**src/rtl/jk_count_sequencer.sv**
```systemverilog
// Command sequencer that drives a bank of JK flip-flops: computes per-bit J/K
// from Q feedback to load, clear, or count the bank up/down by a programmed count.
module jk_count_sequencer #(
    parameter int WIDTH  = 4,
    parameter int STEP_W = 8
) (
    input  logic              clk,
    input  logic              rst,
    input  logic              cmd_valid,
    output logic              cmd_ready,
    input  logic [1:0]        cmd_op,
    input  logic [WIDTH-1:0]  cmd_data,
    input  logic [STEP_W-1:0] cmd_steps,
    input  logic [WIDTH-1:0]  q_i,
    output logic [WIDTH-1:0]  j_o,
    output logic [WIDTH-1:0]  k_o,
    output logic              bank_rst,
    output logic              busy,
    output logic              done,
    output logic              tc
);

    localparam logic [1:0] OP_LOAD  = 2'b00;
    localparam logic [1:0] OP_UP    = 2'b01;
    localparam logic [1:0] OP_DOWN  = 2'b10;
    localparam logic [1:0] OP_CLEAR = 2'b11;

    typedef enum logic [2:0] {
        ST_IDLE  = 3'd0,
        ST_LOAD  = 3'd1,
        ST_COUNT = 3'd2,
        ST_CLEAR = 3'd3,
        ST_DONE  = 3'd4
    } state_t;

    state_t            state_r;
    state_t            state_nxt_s;
    logic [STEP_W-1:0] remaining_r;
    logic [STEP_W-1:0] remaining_nxt_s;
    logic [WIDTH-1:0]  data_r;
    logic              up_r;
    logic              ready_s;
    logic              accept_s;
    logic [WIDTH-1:0]  toggle_s;

    // Ready is forced low while reset is held even though the state already reads IDLE
    assign ready_s  = rst & (state_r == ST_IDLE);
    assign accept_s = cmd_valid & ready_s;

    // State and remaining-step register
    always_ff @(posedge clk or negedge rst) begin
        if (!rst) begin
            state_r     <= ST_IDLE;
            remaining_r <= {STEP_W{1'b0}};
        end else begin
            state_r     <= state_nxt_s;
            remaining_r <= remaining_nxt_s;
        end
    end

    // Command operand capture at the handshake edge
    always_ff @(posedge clk or negedge rst) begin
        if (!rst) begin
            data_r <= {WIDTH{1'b0}};
            up_r   <= 1'b0;
        end else if (accept_s) begin
            data_r <= cmd_data;
            up_r   <= (cmd_op == OP_UP);
        end else begin
            data_r <= data_r;
            up_r   <= up_r;
        end
    end

    // Next-state and step-counter logic
    always_comb begin
        state_nxt_s     = state_r;
        remaining_nxt_s = remaining_r;
        case (state_r)
            ST_IDLE: begin
                if (accept_s) begin
                    case (cmd_op)
                        OP_LOAD:  state_nxt_s = ST_LOAD;
                        OP_CLEAR: state_nxt_s = ST_CLEAR;
                        OP_UP, OP_DOWN: begin
                            remaining_nxt_s = cmd_steps;
                            if (cmd_steps == {STEP_W{1'b0}}) begin
                                state_nxt_s = ST_DONE;
                            end else begin
                                state_nxt_s = ST_COUNT;
                            end
                        end
                        default:  state_nxt_s = ST_IDLE;
                    endcase
                end else begin
                    state_nxt_s = ST_IDLE;
                end
            end
            ST_LOAD:  state_nxt_s = ST_DONE;
            ST_CLEAR: state_nxt_s = ST_DONE;
            ST_COUNT: begin
                remaining_nxt_s = remaining_r - STEP_W'(1);
                if (remaining_r == STEP_W'(1)) begin
                    state_nxt_s = ST_DONE;
                end else begin
                    state_nxt_s = ST_COUNT;
                end
            end
            ST_DONE:  state_nxt_s = ST_IDLE;
            default:  state_nxt_s = ST_IDLE;
        endcase
    end

    // Ripple toggle mask: a bit flips when every lower bit is at the wrap value
    always_comb begin
        logic ones_v;
        logic zeros_v;
        toggle_s = {WIDTH{1'b0}};
        ones_v   = 1'b1;
        zeros_v  = 1'b1;
        for (int i = 0; i < WIDTH; i++) begin
            if (up_r) begin
                toggle_s[i] = ones_v;
            end else begin
                toggle_s[i] = zeros_v;
            end
            ones_v  = ones_v & q_i[i];
            zeros_v = zeros_v & ~q_i[i];
        end
    end

    // J/K drive and terminal-count decode
    always_comb begin
        j_o = {WIDTH{1'b0}};
        k_o = {WIDTH{1'b0}};
        tc  = 1'b0;
        case (state_r)
            ST_LOAD: begin
                j_o = data_r;
                k_o = ~data_r;
            end
            ST_COUNT: begin
                j_o = toggle_s;
                k_o = toggle_s;
                if (up_r) begin
                    tc = &q_i;
                end else begin
                    tc = ~(|q_i);
                end
            end
            default: begin
                j_o = {WIDTH{1'b0}};
                k_o = {WIDTH{1'b0}};
                tc  = 1'b0;
            end
        endcase
    end

    assign cmd_ready = ready_s;
    assign busy      = ~ready_s;
    assign done      = rst & (state_r == ST_DONE);
    assign bank_rst  = ~rst | (state_r == ST_CLEAR);

endmodule

```
**config.mk**
```make
export PLATFORM = ihp-sg13g2
export DESIGN_NAME = jk_count_sequencer
export DESIGN_NICKNAME = d
export VERILOG_FILES = /design/src/rtl/jk_count_sequencer.sv
export SDC_FILE = /design/constraint.sdc
export NUM_CORES = 1
export LEC_CHECK = 0
export ABC_CLOCK_PERIOD_IN_PS = 1900
export BUFFER_PORTS_ARGS = -buffer_cell sg13g2_buf_2
export CAP_MARGIN = 20
export CORE_AREA = 25 25 88 91
export CTS_CLUSTER_DIAMETER = 100
export DETAILED_ROUTE_END_ITERATION = 10
export DIE_AREA = 0 0 113 116
export PLACE_DENSITY = 0.75
export SLEW_MARGIN = 20
export SYNTH_ARGS = -nofsm -noshare
export SYNTH_HDL_FRONTEND = slang
export SYNTH_SLANG_ARGS = --single-unit
```
**constraint.sdc**
```tcl
create_clock -name clk -period 1.9 [get_ports clk]
set_input_delay 0.285 -clock clk [delete_from_list [all_inputs] [get_ports clk]]
set_output_delay 0.285 -clock clk [all_outputs]
set_load 0.05 [all_outputs]
```
# ---- Yosys cells after proc, flatten, opt, wreduce, memory -nomap -nowiden
# Index checks and enable logic that the tools add are counted.
dict set report totals {
  in_bits 21
  out_inout_bits 13
  register_bits 16
}
dict set report classes {
  mux 15
  n_addsub 1
  eq_ne 10
  reduce_logical 9
  n_bitwise 15
}
# cell count
set ops {}
lappend ops {{3-bit case mux with 3 select lines} 2}
lappend ops {{8-bit two-way mux} 2}
lappend ops {{4-bit case mux with 2 select lines} 2}
lappend ops {{8-bit case mux with 2 select lines} 1}
lappend ops {{3-bit two-way mux} 3}
lappend ops {{8-bit by 1-bit equality test with 1-bit output, second input constant} 1}
lappend ops {{8-bit logical NOT} 1}
lappend ops {{8-bit by 1-bit subtractor with 8-bit output, second input constant} 1}
lappend ops {{1-bit AND} 7}
lappend ops {{3-bit by 2-bit equality test with 1-bit output, second input constant} 2}
lappend ops {{1-bit inverter} 6}
lappend ops {{1-bit two-way mux} 5}
lappend ops {{2-bit equality test, second input constant} 2}
lappend ops {{4-bit inverter} 1}
lappend ops {{4-bit AND reduction} 1}
lappend ops {{2-bit OR reduction} 2}
lappend ops {{4-bit OR reduction} 1}
lappend ops {{3-bit by 1-bit equality test with 1-bit output, second input constant} 1}
lappend ops {{3-bit equality test, second input constant} 1}
lappend ops {{3-bit logical NOT} 1}
lappend ops {{3-bit AND reduction} 1}
lappend ops {{2-bit by 1-bit equality test with 1-bit output, second input constant} 1}
lappend ops {{2-bit logical NOT} 1}
lappend ops {{2-bit by 1-bit != test with 1-bit output, second input constant} 1}
lappend ops {{other kinds (3)} 3}

# ---- Longest topological paths before layout
# Gate-level depths: netlist of the first run.
dict set report depth {
  ltp_word 5
  depth_mapped 5
  depth_no_buf 4
}

# ---- Worst setup path after synthesis of the first run
# No wires, ideal clock.
dict set report synth_path {
  path_type {input-to-output}
  startpoint {input port rst}
  endpoint {output port cmd_ready}
  arrival_ns 1.012
  setup_slack_ns 0.603
  cell_stages 3
  path_buffers 0
  path_cell_list {nor2b_1 > nand2_1 > inv_1}
}
dict set report synth_between {
  elab_chain_len 1
}
# element line
set synth_rtl {}
lappend synth_rtl {{start, declared} 8} ;# input logic rst,
lappend synth_rtl {{1-bit AND} 47} ;# assign ready_s = rst & (state_r == ST_IDLE);
lappend synth_rtl {{end, declared} 10} ;# output logic cmd_ready,
# Every way passes these cells.

# ---- Worst setup path in the final report of the first run
dict set report layout_path {
  startpoint {register state_r[1]}
  endpoint {output port j_o[0]}
}
dict set report layout_between {
  elab_chain_len 2
}
# element line
set layout_rtl {}
lappend layout_rtl {{start, declared} 36} ;# state_t state_r;
lappend layout_rtl {{start signal, assigned} 56} ;# state_r <= state_nxt_s;
lappend layout_rtl {{3-bit by 2-bit equality test with 1-bit output / 3-bit by 1-bit equality test with 1-bit output (equally long branches)} 137} ;# case (state_r)
lappend layout_rtl {{4-bit case mux with 2 select lines *} 137}
lappend layout_rtl {{end, declared} 15} ;# output logic [WIDTH-1:0] j_o,
# Mark *: on every way between the ends. The rest lies on a longest branch, timed or not.

==> results of run 1 <==
==> cell families (layout without fill, tap and decap cells) <==
kind of cell | after synthesis | count (layout) | synth area share (%)
buf+inv | 18 | 58 | 5.50
simple gates | 49 | 49 | 25.5
flops | 16 | 16 | 41.7
mux | 9 | 9 | 8.69
xor+xnor | 3 | 3 | 2.32
compound gates | 30 | 30 | 16.3
==> per-stage QoR <==
step	std cells	cell area, um^2
2_1_floorplan	125	1880
3_3_place_gp	160	2190
3_5_place_dp	160	2190
4_1_cts	165	2240
5_1_grt	165	2240
6_report	165	2240
==> layer usage <==
metal / vias up / share of wire, % / GRT usage, %
Metal1: 544 / - / -
Metal2: 461 / 58 / 13.1
Metal3: 34 / 40 / 6.77
Metal4: 0 / 2.4 / 0
Metal5: - / 0 / 0
==> worst paths after layout <==
kind	end	startpoint	slack, ns	cells after the start
worst min-delay path	remaining_r[0]	cmd_steps[0]	0.29	3
worst min register to register	remaining_r[5]	remaining_r[5]	0.32	1
min in group asynchronous	state_r[1]	rst	0.46	2
worst max register to register	remaining_r[7]	remaining_r[0]	0.71	4
worst max-delay path	j_o[0]	state_r[1]	0.38	4
max in group asynchronous	remaining_r[5]	rst	1.13	3
==> final cells by class <==
type                       instances  area share [%]
clock buffer                       5            2.03
sequential                        16            35.0
inverter                          15            3.65
timing repair buffer              38            15.0
multi-input combinational         91            44.3
==> power breakdown <==
part           switching [mW]  internal [mW]  total [mW]
clock                  0.0716         0.0520       0.124
sequential             0.0921          0.651       0.743
combinational           0.329          0.199       0.527
==> worst max-delay path, delay by kind of cell (launching register included) <==
family                 cells  cell delay (ns)
flip-flops                 1             0.22
AO/OA/AOI/OAI              1             0.18
buffers and inverters      2             0.34
AND/OR/NAND/NOR            1             0.31
==> synth_stat cells, types with 4 or more instances <==
cell | n | area share, %
sg13g2_o21ai_1 | 17 | 8.2
sg13g2_dfrbpq_1 | 16 | 42
sg13g2_inv_1 | 15 | 4.3
sg13g2_mux2_1 | 9 | 8.7
sg13g2_nand2_1 | 8 | 3.1
sg13g2_nor2_1 | 8 | 3.1
sg13g2_nor3_1 | 7 | 3.4
sg13g2_a21oi_1 | 5 | 2.4
sg13g2_nand4_1 | 5 | 2.9
sg13g2_a221oi_1 | 4 | 3.1
sg13g2_nand3_1 | 4 | 1.9
==> sequential cells by signal, summed over array words and instances (netlist names) <==
signal	cells
state_r	3
remaining_r	8
data_r	4
up_r	1
==> metrics.csv, run 1 <==
stage,metric,value,unit
run_status,outcome,completed,
cells_and_area,nets@finish,188,
worst_hold_path,worst hold path type,input port to flip-flop,
floorplanning,core region area,4010,um^2
clocking,level count of the clock H-tree,2,
place,port buffer count,33,
cells_and_area,total inserted antenna cells,0,
setup_path,Crit Path Max Fanout,8,
floorplanning,count of pins on the block boundary,34,
grt,Congestion Overflow GR,0,
floorplanning,DIE AREA,13100,um^2
cells_and_area,fraction of layout instances using a drive strength above 1,26.1,%
drt,number of remaining DRC errors,0,
power_and_ir_drop,post-layout total power,1.39,mW
sta,slack of the critical path,0.377,ns
setup_path,category of the worst setup path launch point,flip-flop,
cells_and_area,"commonest non-fill, non-tap cell in the layout",sg13g2_buf_2,
yosys,synthesized instance count,125,
yosys,number of warnings issued by yosys,1,
grt,global-route usage over all layers,4.81,%
clocking,Sink Count,16,
sta,highest achievable clock rate,657,MHz
cells_and_area,footprint of the multi-input gates,992,um^2
cells_and_area,sequential standard cell area,784,um^2
sta,final critical-path share of the clock period,80.1,%
clocking,post-CTS setup buffer count,0,
floorplanning,Die Ht,116,um
yosys,share of the yosys chip area belonging to registers,41.7,%
drt,Vias,1039,
clocking,"Hold-fix buffers, CTS",0,
sta,Clock Skew,0.00681,ns
sta,time the final worst path needs with I/O delays and setup,1.52,ns
place,hpwl dp,3670,um
sta,Final Hold Slack,0.286,ns
drt,drt wl/cell,26.5,um
sta,slew of the pin with the lowest slew margin,0.392,ns
drt,Metal3 WL post-DR,1750,um
clocking,"Gates resized, CTS repair",0,
power_and_ir_drop,leakage power of the design,120,nW
cells_and_area,"commonest cells after routing, fill and taps aside","sg13g2_buf_2, sg13g2_o21ai_1, sg13g2_dfrbpq_1, sg13g2_inv_1, sg13g2_mux2_1",
sta,number of hold violations in the final report,0,
sta,pins over their fanout limit,0,
place,worst slack after detailed placement,0.559,ns
power_and_ir_drop,total power density per cell area,623,nW/um^2
cells_and_area,count of fill cells added during filler insertion,234,
drt,post-route antenna net violation count,0,
place,Placer Congestion,0.488,
floorplanning,tap cell count,0,
setup_path,CP max stage cell,sg13g2_nand3_1,
clocking,Max clock buf depth,2,
drt,number of vias per cell after detailed routing,6.30,
yosys,"Primary FF master, synth",sg13g2_dfrbpq_1,
setup_path,data required time at the worst endpoint,1.62,ns
yosys,"Avg Cell Area, Syn",15.0,um^2
run,number of maximum-capacitance constraint violations,0,
yosys,Mapped Nets,146,
yosys,area of the mapped netlist,1880,um^2
drt,wire length the detailed router placed on Metal2,2520,um
clocking,library cell used as clock root buffer,sg13g2_buf_2,
sta,setup repair after global routing missed its margin,no,
clocking,later-pin clock latency in the skew report,0.18,ns
drt,number of design-rule violations left by the first detailed-router iteration,49,
sta,final number of setup-violating endpoints,0,
clocking,register clock-pin slew on the reported worst setup and hold paths,0.05,ns
power_and_ir_drop,largest voltage drop on the vdd net,0.00410,V
grt,initial antenna violation count,0,
floorplanning,Row Count,17,
clocking,clock buffers created by TritonCTS,5,
setup_path,"Data arrival, critical path",1.24,ns
cells_and_area,Syn-to-layout area delta,19.1,%
floorplanning,horizontal extent of the die,113,um
sta,worst-case headroom to the max-slew limit,84.4,%
drt,Initial DRT Pass Iterations,4,
grt,vias in the first global route,1068,
setup_path,Setup Crit Path Kind,flip-flop to output pin,
clocking,clock tree from TritonCTS,built,
yosys,Yosys cell types,28,
yosys,Yosys reg bits,16,
floorplanning,starting utilization of the core area,46.9,%
sta,max-slew violation total from the final report,0,
cells_and_area,utilization of the core after routing,55.8,%
setup_path,delay of the slowest critical-path stage,0.31,ns
grt,maximum number of pins on one net before global-route repair,9,
drt,detailed-route wire length,4380,um
setup_path,cell-by-cell listing of the critical path,inv_1 > nand3_1 > o21ai_1 > buf_2,
setup_path,crit path capture type,output pin,
drt,sum of Metal4 wire segment lengths after detailed routing,107,um
sta,total negative slack for setup checks,0,ns
grt,wire length of the first global-routing pass,6890,um
(Power assumes the default switching activity.)
==> run 2, diff against run 1 <==
--- a/config.mk
+++ b/config.mk
@@ -5,14 +5,14 @@
 export SDC_FILE = /design/constraint.sdc
 export NUM_CORES = 1
 export LEC_CHECK = 0
-export ABC_CLOCK_PERIOD_IN_PS = 1900
+export ABC_CLOCK_PERIOD_IN_PS = 1330
 export BUFFER_PORTS_ARGS = -buffer_cell sg13g2_buf_2
 export CAP_MARGIN = 20
-export CORE_AREA = 25 25 88 91
+export CORE_MARGIN = 25
+export CORE_UTILIZATION = 47
 export CTS_CLUSTER_DIAMETER = 100
 export DETAILED_ROUTE_END_ITERATION = 10
-export DIE_AREA = 0 0 113 116
-export PLACE_DENSITY = 0.75
+export PLACE_DENSITY = 0.76
 export SLEW_MARGIN = 20
 export SYNTH_ARGS = -nofsm -noshare
 export SYNTH_HDL_FRONTEND = slang
==> constraint.sdc (replaced) <==
create_clock -name clk -period 1.33 [get_ports clk]
set_input_delay 0.1995 -clock clk [delete_from_list [all_inputs] [get_ports clk]]
set_output_delay 0.1995 -clock clk [all_outputs]
set_load 0.05 [all_outputs]
==> metrics.csv, run 2 (same netlist as run 1, synthesis figures left out) <==
stage,metric,value,unit
setup_path,Setup Crit Path Kind,flip-flop to output pin,
setup_path,category of the worst setup path launch point,flip-flop,
place,Placed Area,2220,um^2
setup_path,number of buffers and inverters on the critical path,1,
grt,global-route usage over all layers,4.88,%
setup_path,crit path capture type,output pin,
clocking,"Hold-fix buffers, CTS",0,
clocking,clock buffers created by TritonCTS,5,
drt,drt wl/cell,25.0,um
drt,Initial DRT Pass Iterations,4,
power_and_ir_drop,largest voltage drop on the vdd net,0.00784,V
cells_and_area,count of fill cells added during filler insertion,228,
cells_and_area,fraction of layout instances using a drive strength above 1,27.0,%
floorplanning,core region area,3770,um^2
setup_path,delay of the slowest critical-path stage,0.23,ns
clocking,later-pin clock latency in the skew report,0.18,ns
sta,final critical-path share of the clock period,94.1,%
place,Placer Congestion,0.490,
cells_and_area,nets@finish,197,
floorplanning,count of pins on the block boundary,34,
cells_and_area,number of flip-flops in the largest register,8,
grt,maximum number of pins on one net before global-route repair,9,
grt,Congestion Overflow GR,0,
drt,post-route antenna net violation count,0,
floorplanning,Die Ht,113,um
drt,detailed-route wire length,4350,um
floorplanning,horizontal extent of the die,113,um
setup_path,data required time at the worst endpoint,1.13,ns
clocking,register clock-pin slew on the reported worst setup and hold paths,0.05,ns
cells_and_area,Syn-to-layout area delta,24.4,%
clocking,Sink Count,16,
sta,max-slew violation total from the final report,0,
cells_and_area,"commonest cells after routing, fill and taps aside","sg13g2_buf_2, sg13g2_o21ai_1, sg13g2_dfrbpq_1, sg13g2_inv_1, sg13g2_buf_1",
worst_hold_path,worst hold path type,input port to flip-flop,
floorplanning,Row Count,16,
setup_path,cell-by-cell listing of the critical path,or2_1 > nor2_2 > o21ai_1 > o21ai_1 > buf_2,
cells_and_area,largest registers,"remaining_r (8), data_r (4), state_r (3)",
cells_and_area,footprint of the multi-input gates,992,um^2
run,number of maximum-capacitance constraint violations,0,
clocking,level count of the clock H-tree,2,
drt,number of remaining DRC errors,0,
cells_and_area,sequential standard cell area,786,um^2
cells_and_area,register with the most flip-flops,remaining_r,
setup_path,CP top delay family,simple AND/OR/NAND/NOR gates,
drt,wire length the detailed router placed on Metal2,2550,um
place,port buffer count,33,
sta,number of hold violations in the final report,0,
place,hpwl dp,3540,um
grt,wire length of the first global-routing pass,6620,um
setup_path,Crit Path Max Fanout,6,
setup_path,"Data arrival, critical path",1.05,ns
place,worst slack after detailed placement,0.135,ns
setup_path,Critical Path Most Common Cell,sg13g2_o21ai_1,
cells_and_area,total inserted antenna cells,0,
grt,initial antenna violation count,0,
sta,worst-case headroom to the max-slew limit,85.7,%
drt,Metal3 WL post-DR,1680,um
run_status,outcome,completed,
clocking,clock tree from TritonCTS,built,
cells_and_area,"commonest non-fill, non-tap cell in the layout",sg13g2_buf_2,
floorplanning,DIE AREA,12800,um^2
cells_and_area,Final Instance Area,2340,um^2
clocking,Max clock buf depth,2,
floorplanning,starting utilization of the core area,49.8,%
drt,Vias,1069,
clocking,library cell used as clock root buffer,sg13g2_buf_2,
sta,slack of the critical path,0.0783,ns
sta,final number of setup-violating endpoints,0,
grt,vias in the first global route,1086,
drt,number of design-rule violations left by the first detailed-router iteration,74,
sta,slew of the pin with the lowest slew margin,0.360,ns
setup_path,CP max stage cell,sg13g2_dfrbpq_1,
drt,sum of Metal4 wire segment lengths after detailed routing,120,um
sta,highest achievable clock rate,799,MHz
drt,number of vias per cell after detailed routing,6.14,
sta,pins over their fanout limit,0,
floorplanning,tap cell count,0,
sta,time the final worst path needs with I/O delays and setup,1.25,ns
sta,Clock Skew,0.00529,ns
power_and_ir_drop,leakage power of the design,98.0,nW
power_and_ir_drop,total power density per cell area,876,nW/um^2
[run 2: repair_timing]
| action | CTS | global route |
|---|---|---|
| pin swaps | 0 | 2 |
| setup endpoints to repair | 6 | 9 |
| gates resized for setup | 2 | 6 |
| setup buffers | 0 | 6 |
[run 2: path summary, 6_finish.rpt]
check / start / to / slack [ns] / cells past startpoint
setup / recovery: state_r[0] / k_o[2] / 0.08 / 5
max in group asynchronous: rst / remaining_r[5] / 0.81 / 2
min in group asynchronous: rst / state_r[2] / 0.24 / 1
hold reg to reg: remaining_r[5] / remaining_r[5] / 0.32 / 1
setup reg to reg: state_r[0] / remaining_r[1] / 0.13 / 6
hold / removal: cmd_steps[0] / remaining_r[0] / 0.20 / 3
[run 2: report_power, final]
| part | internal [mW] | switching [mW] |
|---|---|---|
| clock | 0.0743 | 0.103 |
| combinational | 0.330 | 0.476 |
| sequential | 0.933 | 0.133 |
| total | 1.34 | 0.712 |
[run 2: routing by layer]
metal	track usage, %	vias to the layer above	part of all wire [%]
Metal1	-	559	-
Metal2	13.3	477	59
Metal3	6.99	33	39
Metal4	0	0	2.8
Metal5	0	-	0
[run 2: through the flow]
stage / std cells / hold slack [ns] / setup TNS, ns / power, mW / util [%]
floorplan: 125 / 0.290 / 0 / 1.59 / -
global placement: 163 / 0.304 / 0 / 1.81 / 58.7
detailed placement: 163 / 0.307 / 0 / 1.82 / 58.7
CTS: 168 / 0.188 / 0 / 2.01 / 60.1
global route: 174 / 0.175 / -0.00369 / 2.18 / 62.0
finish: 174 / 0.199 / 0 / 2.05 / 62.0
[run 2: worst min-delay path: stages]
cell,delay [ns]
sg13g2_buf_2,0.06
sg13g2_inv_1,0.03
sg13g2_a221oi_1,0.06
[run 2: final cells by class]
class                           instances  share of cell area (%)
Inverter                               15                    3.57
Sequential cell                        16                    33.6
Clock buffer                            5                    1.94
Multi-Input combinational cell         91                    42.4
Timing Repair Buffer                   47                    18.5
==> run 3, diff against run 2 <==
--- a/config.mk
+++ b/config.mk
@@ -5,7 +5,7 @@
 export SDC_FILE = /design/constraint.sdc
 export NUM_CORES = 1
 export LEC_CHECK = 0
-export ABC_CLOCK_PERIOD_IN_PS = 1330
+export ABC_CLOCK_PERIOD_IN_PS = 1050
 export BUFFER_PORTS_ARGS = -buffer_cell sg13g2_buf_2
 export CAP_MARGIN = 20
 export CORE_MARGIN = 25
==> constraint.sdc (replaced) <==
create_clock -name clk -period 1.05 [get_ports clk]
set_input_delay 0.1575 -clock clk [delete_from_list [all_inputs] [get_ports clk]]
set_output_delay 0.1575 -clock clk [all_outputs]
set_load 0.05 [all_outputs]
==> metrics.csv, run 3 (same netlist as run 1, synthesis figures left out) <==
stage,metric,value,unit
run_status,outcome,"complete, but fails checks",
run_status,violated checks,setup timing,
cells_and_area,Syn-to-layout area delta,38.5,%
drt,Initial DRT Pass Iterations,4,
drt,wire length the detailed router placed on Metal2,2710,um
floorplanning,core region area,3770,um^2
setup_path,category of the worst setup path launch point,flip-flop,
drt,detailed-route wire length,4960,um
run,number of maximum-capacitance constraint violations,0,
setup_path,data required time at the worst endpoint,0.89,ns
sta,slew of the pin with the lowest slew margin,0.279,ns
floorplanning,starting utilization of the core area,49.8,%
cells_and_area,fraction of layout instances using a drive strength above 1,32.6,%
sta,time the final worst path needs with I/O delays and setup,1.13,ns
setup_path,setup slack of the worst register-to-register path,0.03,ns
setup_path,Crit Path Max Fanout,8,
cells_and_area,Layout Cells excl Fill,193,
drt,number of remaining DRC errors,0,
clocking,Sink Count,16,
cells_and_area,Final Instance Area,2600,um^2
power_and_ir_drop,Int Pwr,1.82,mW
sta,worst-case headroom to the max-slew limit,88.9,%
power_and_ir_drop,Switch Pwr,974,uW
place,number of cells after detailed placement,178,
clocking,level count of the clock H-tree,2,
clocking,Max clock buf depth,2,
clocking,clock buffers created by TritonCTS,5,
setup_path,FF-to-FF Start,state_r[2],
grt,initial antenna violation count,0,
sta,slack of the critical path,-0.0820,ns
drt,Vias,1188,
drt,drt wl/cell,25.7,um
cells_and_area,number of flip-flops in the largest register,8,
cells_and_area,nets@finish,216,
clocking,register clock-pin slew on the reported worst setup and hold paths,0.06,ns
sta,setup repair after global routing missed its margin,yes,
clocking,clock tree from TritonCTS,built,
place,Placed Area,2330,um^2
setup_path,worst r2r path cells,6,
sta,highest achievable clock rate,883,MHz
power_and_ir_drop,largest voltage drop on the vdd net,0.00898,V
floorplanning,DIE AREA,12800,um^2
worst_hold_path,worst hold path type,input port to flip-flop,
clocking,library cell used as clock root buffer,sg13g2_buf_2,
cells_and_area,largest registers,"remaining_r (8), data_r (4), state_r (3)",
power_and_ir_drop,total power density per cell area,1070,nW/um^2
power_and_ir_drop,share of total power in the clock network,8.1,%
cells_and_area,"commonest cells after routing, fill and taps aside","sg13g2_buf_2, sg13g2_buf_1, sg13g2_o21ai_1, sg13g2_inv_1, sg13g2_dfrbpq_1",
clocking,"Hold-fix buffers, CTS",0,
sta,pins over their fanout limit,0,
worst_hold_path,Worst Hold Depth,3,
power_and_ir_drop,leakage power of the design,89.9,nW
grt,vias in the first global route,1132,
grt,global-route usage over all layers,5.40,%
place,Placer Congestion,0.489,
cells_and_area,total inserted antenna cells,0,
power_and_ir_drop,power share of the sequential group,48.0,%
worst_hold_path,hold endpoint,remaining_r[7],
floorplanning,horizontal extent of the die,113,um
drt,number of vias per cell after detailed routing,6.16,
sta,max-slew violation total from the final report,0,
cells_and_area,"commonest non-fill, non-tap cell in the layout",sg13g2_buf_2,
floorplanning,Die Ht,113,um
sta,Final Hold Slack,0.143,ns
grt,wire length of the first global-routing pass,7330,um
setup_path,"Data arrival, critical path",0.97,ns
setup_path,Setup Crit Path Kind,flip-flop to output pin,
setup_path,terminus of the critical flop-to-flop path,remaining_r[0],
drt,sum of Metal4 wire segment lengths after detailed routing,308,um
sta,number of hold violations in the final report,0,
power_and_ir_drop,combinational fraction of design power,44.0,%
grt,Congestion Overflow GR,0,
power_and_ir_drop,post-layout total power,2.79,mW
sta,Clock Skew,0.0119,ns
drt,post-route antenna net violation count,0,
worst_hold_path,launch point of the worst hold path,cmd_steps[7],
floorplanning,count of pins on the block boundary,34,
cells_and_area,register with the most flip-flops,remaining_r,
floorplanning,tap cell count,0,
place,hpwl dp,3800,um
drt,number of design-rule violations left by the first detailed-router iteration,123,
clocking,later-pin clock latency in the skew report,0.19,ns
floorplanning,Row Count,16,
sta,total negative slack for setup checks,-0.475,ns
grt,maximum number of pins on one net before global-route repair,9,
sta,final number of setup-violating endpoints,8,
power_and_ir_drop,share of total power consumed by net switching,34.9,%
place,port buffer count,33,
sta,final critical-path share of the clock period,108,%
drt,Metal3 WL post-DR,1940,um
setup_path,crit path capture type,output pin,
-- run 3: cell count changes in the layout (fill, tap and decap cells not counted), sizes merged --
cell | previous run | this run
buf | 52 | 71
-- run 3: worst max-delay path, cell delays in order (launching register included) --
cell	delay [ns]
sg13g2_dfrbpq_2	0.22
sg13g2_buf_8	0.08
sg13g2_nand3_1	0.09
sg13g2_buf_4	0.12
sg13g2_o21ai_1	0.12
sg13g2_buf_4	0.16
-- run 3: power groups by stage --
stage	Clock, mW	Sequential, mW	Combinational, mW
floorplan	0	1.31	0.706
global placement	0	1.33	1.01
detailed placement	0	1.34	1.03
CTS	0.232	1.34	1.13
global route	0.261	1.36	1.33
finish	0.225	1.34	1.23
-- run 3: timing repair --
item                       CTS  global route
gates resized for setup     21            13
pin swaps                    3            12
setup buffers                3             8
setup endpoints to repair   11            20
-- run 3: metal layers --
layer   vias up  share of wire, %  global-route usage, %
Metal1      599                 -                      -
Metal2      537                55                   15.1
Metal3       52                39                   7.45
Metal4        0               6.2                      0
Metal5        -                 0                      0
-- run 3: worst max path at each step --
stage	from	endpoint	slack, ns	depth (start not counted)
after CTS	state_r[0]	j_o[1]	-0.1	5
final	state_r[0]	k_o[3]	-0.08	5
after global routing	state_r[2]	k_o[3]	-0.17	5
after floorplan	state_r[1]	j_o[0]	0.001	4
after detailed placement	cmd_op[0]	remaining_r[6]	0.02	7
after global placement	cmd_op[1]	remaining_r[7]	0.04	6
-- run 3: cell type report --
cell class / instances / area (um^2)
Sequential cell: 16 / 789
Clock buffer: 5 / 45.4
Inverter: 15 / 88.9
Timing Repair Buffer: 66 / 666
Multi-Input combinational cell: 91 / 1010
Fill cell: 188 / 1170
-- run 3: per-stage QoR --
| step | utilization (%) | worst slack, ns |
|---|---|---|
| after CTS | 66.1 | -0.0990 |
| after floorplan | - | 0.00121 |
| after global placement | 61.7 | 0.0443 |
| after global routing | 69.0 | -0.166 |
| after detailed placement | 61.7 | 0.0172 |
| final | 69.0 | -0.0820 |
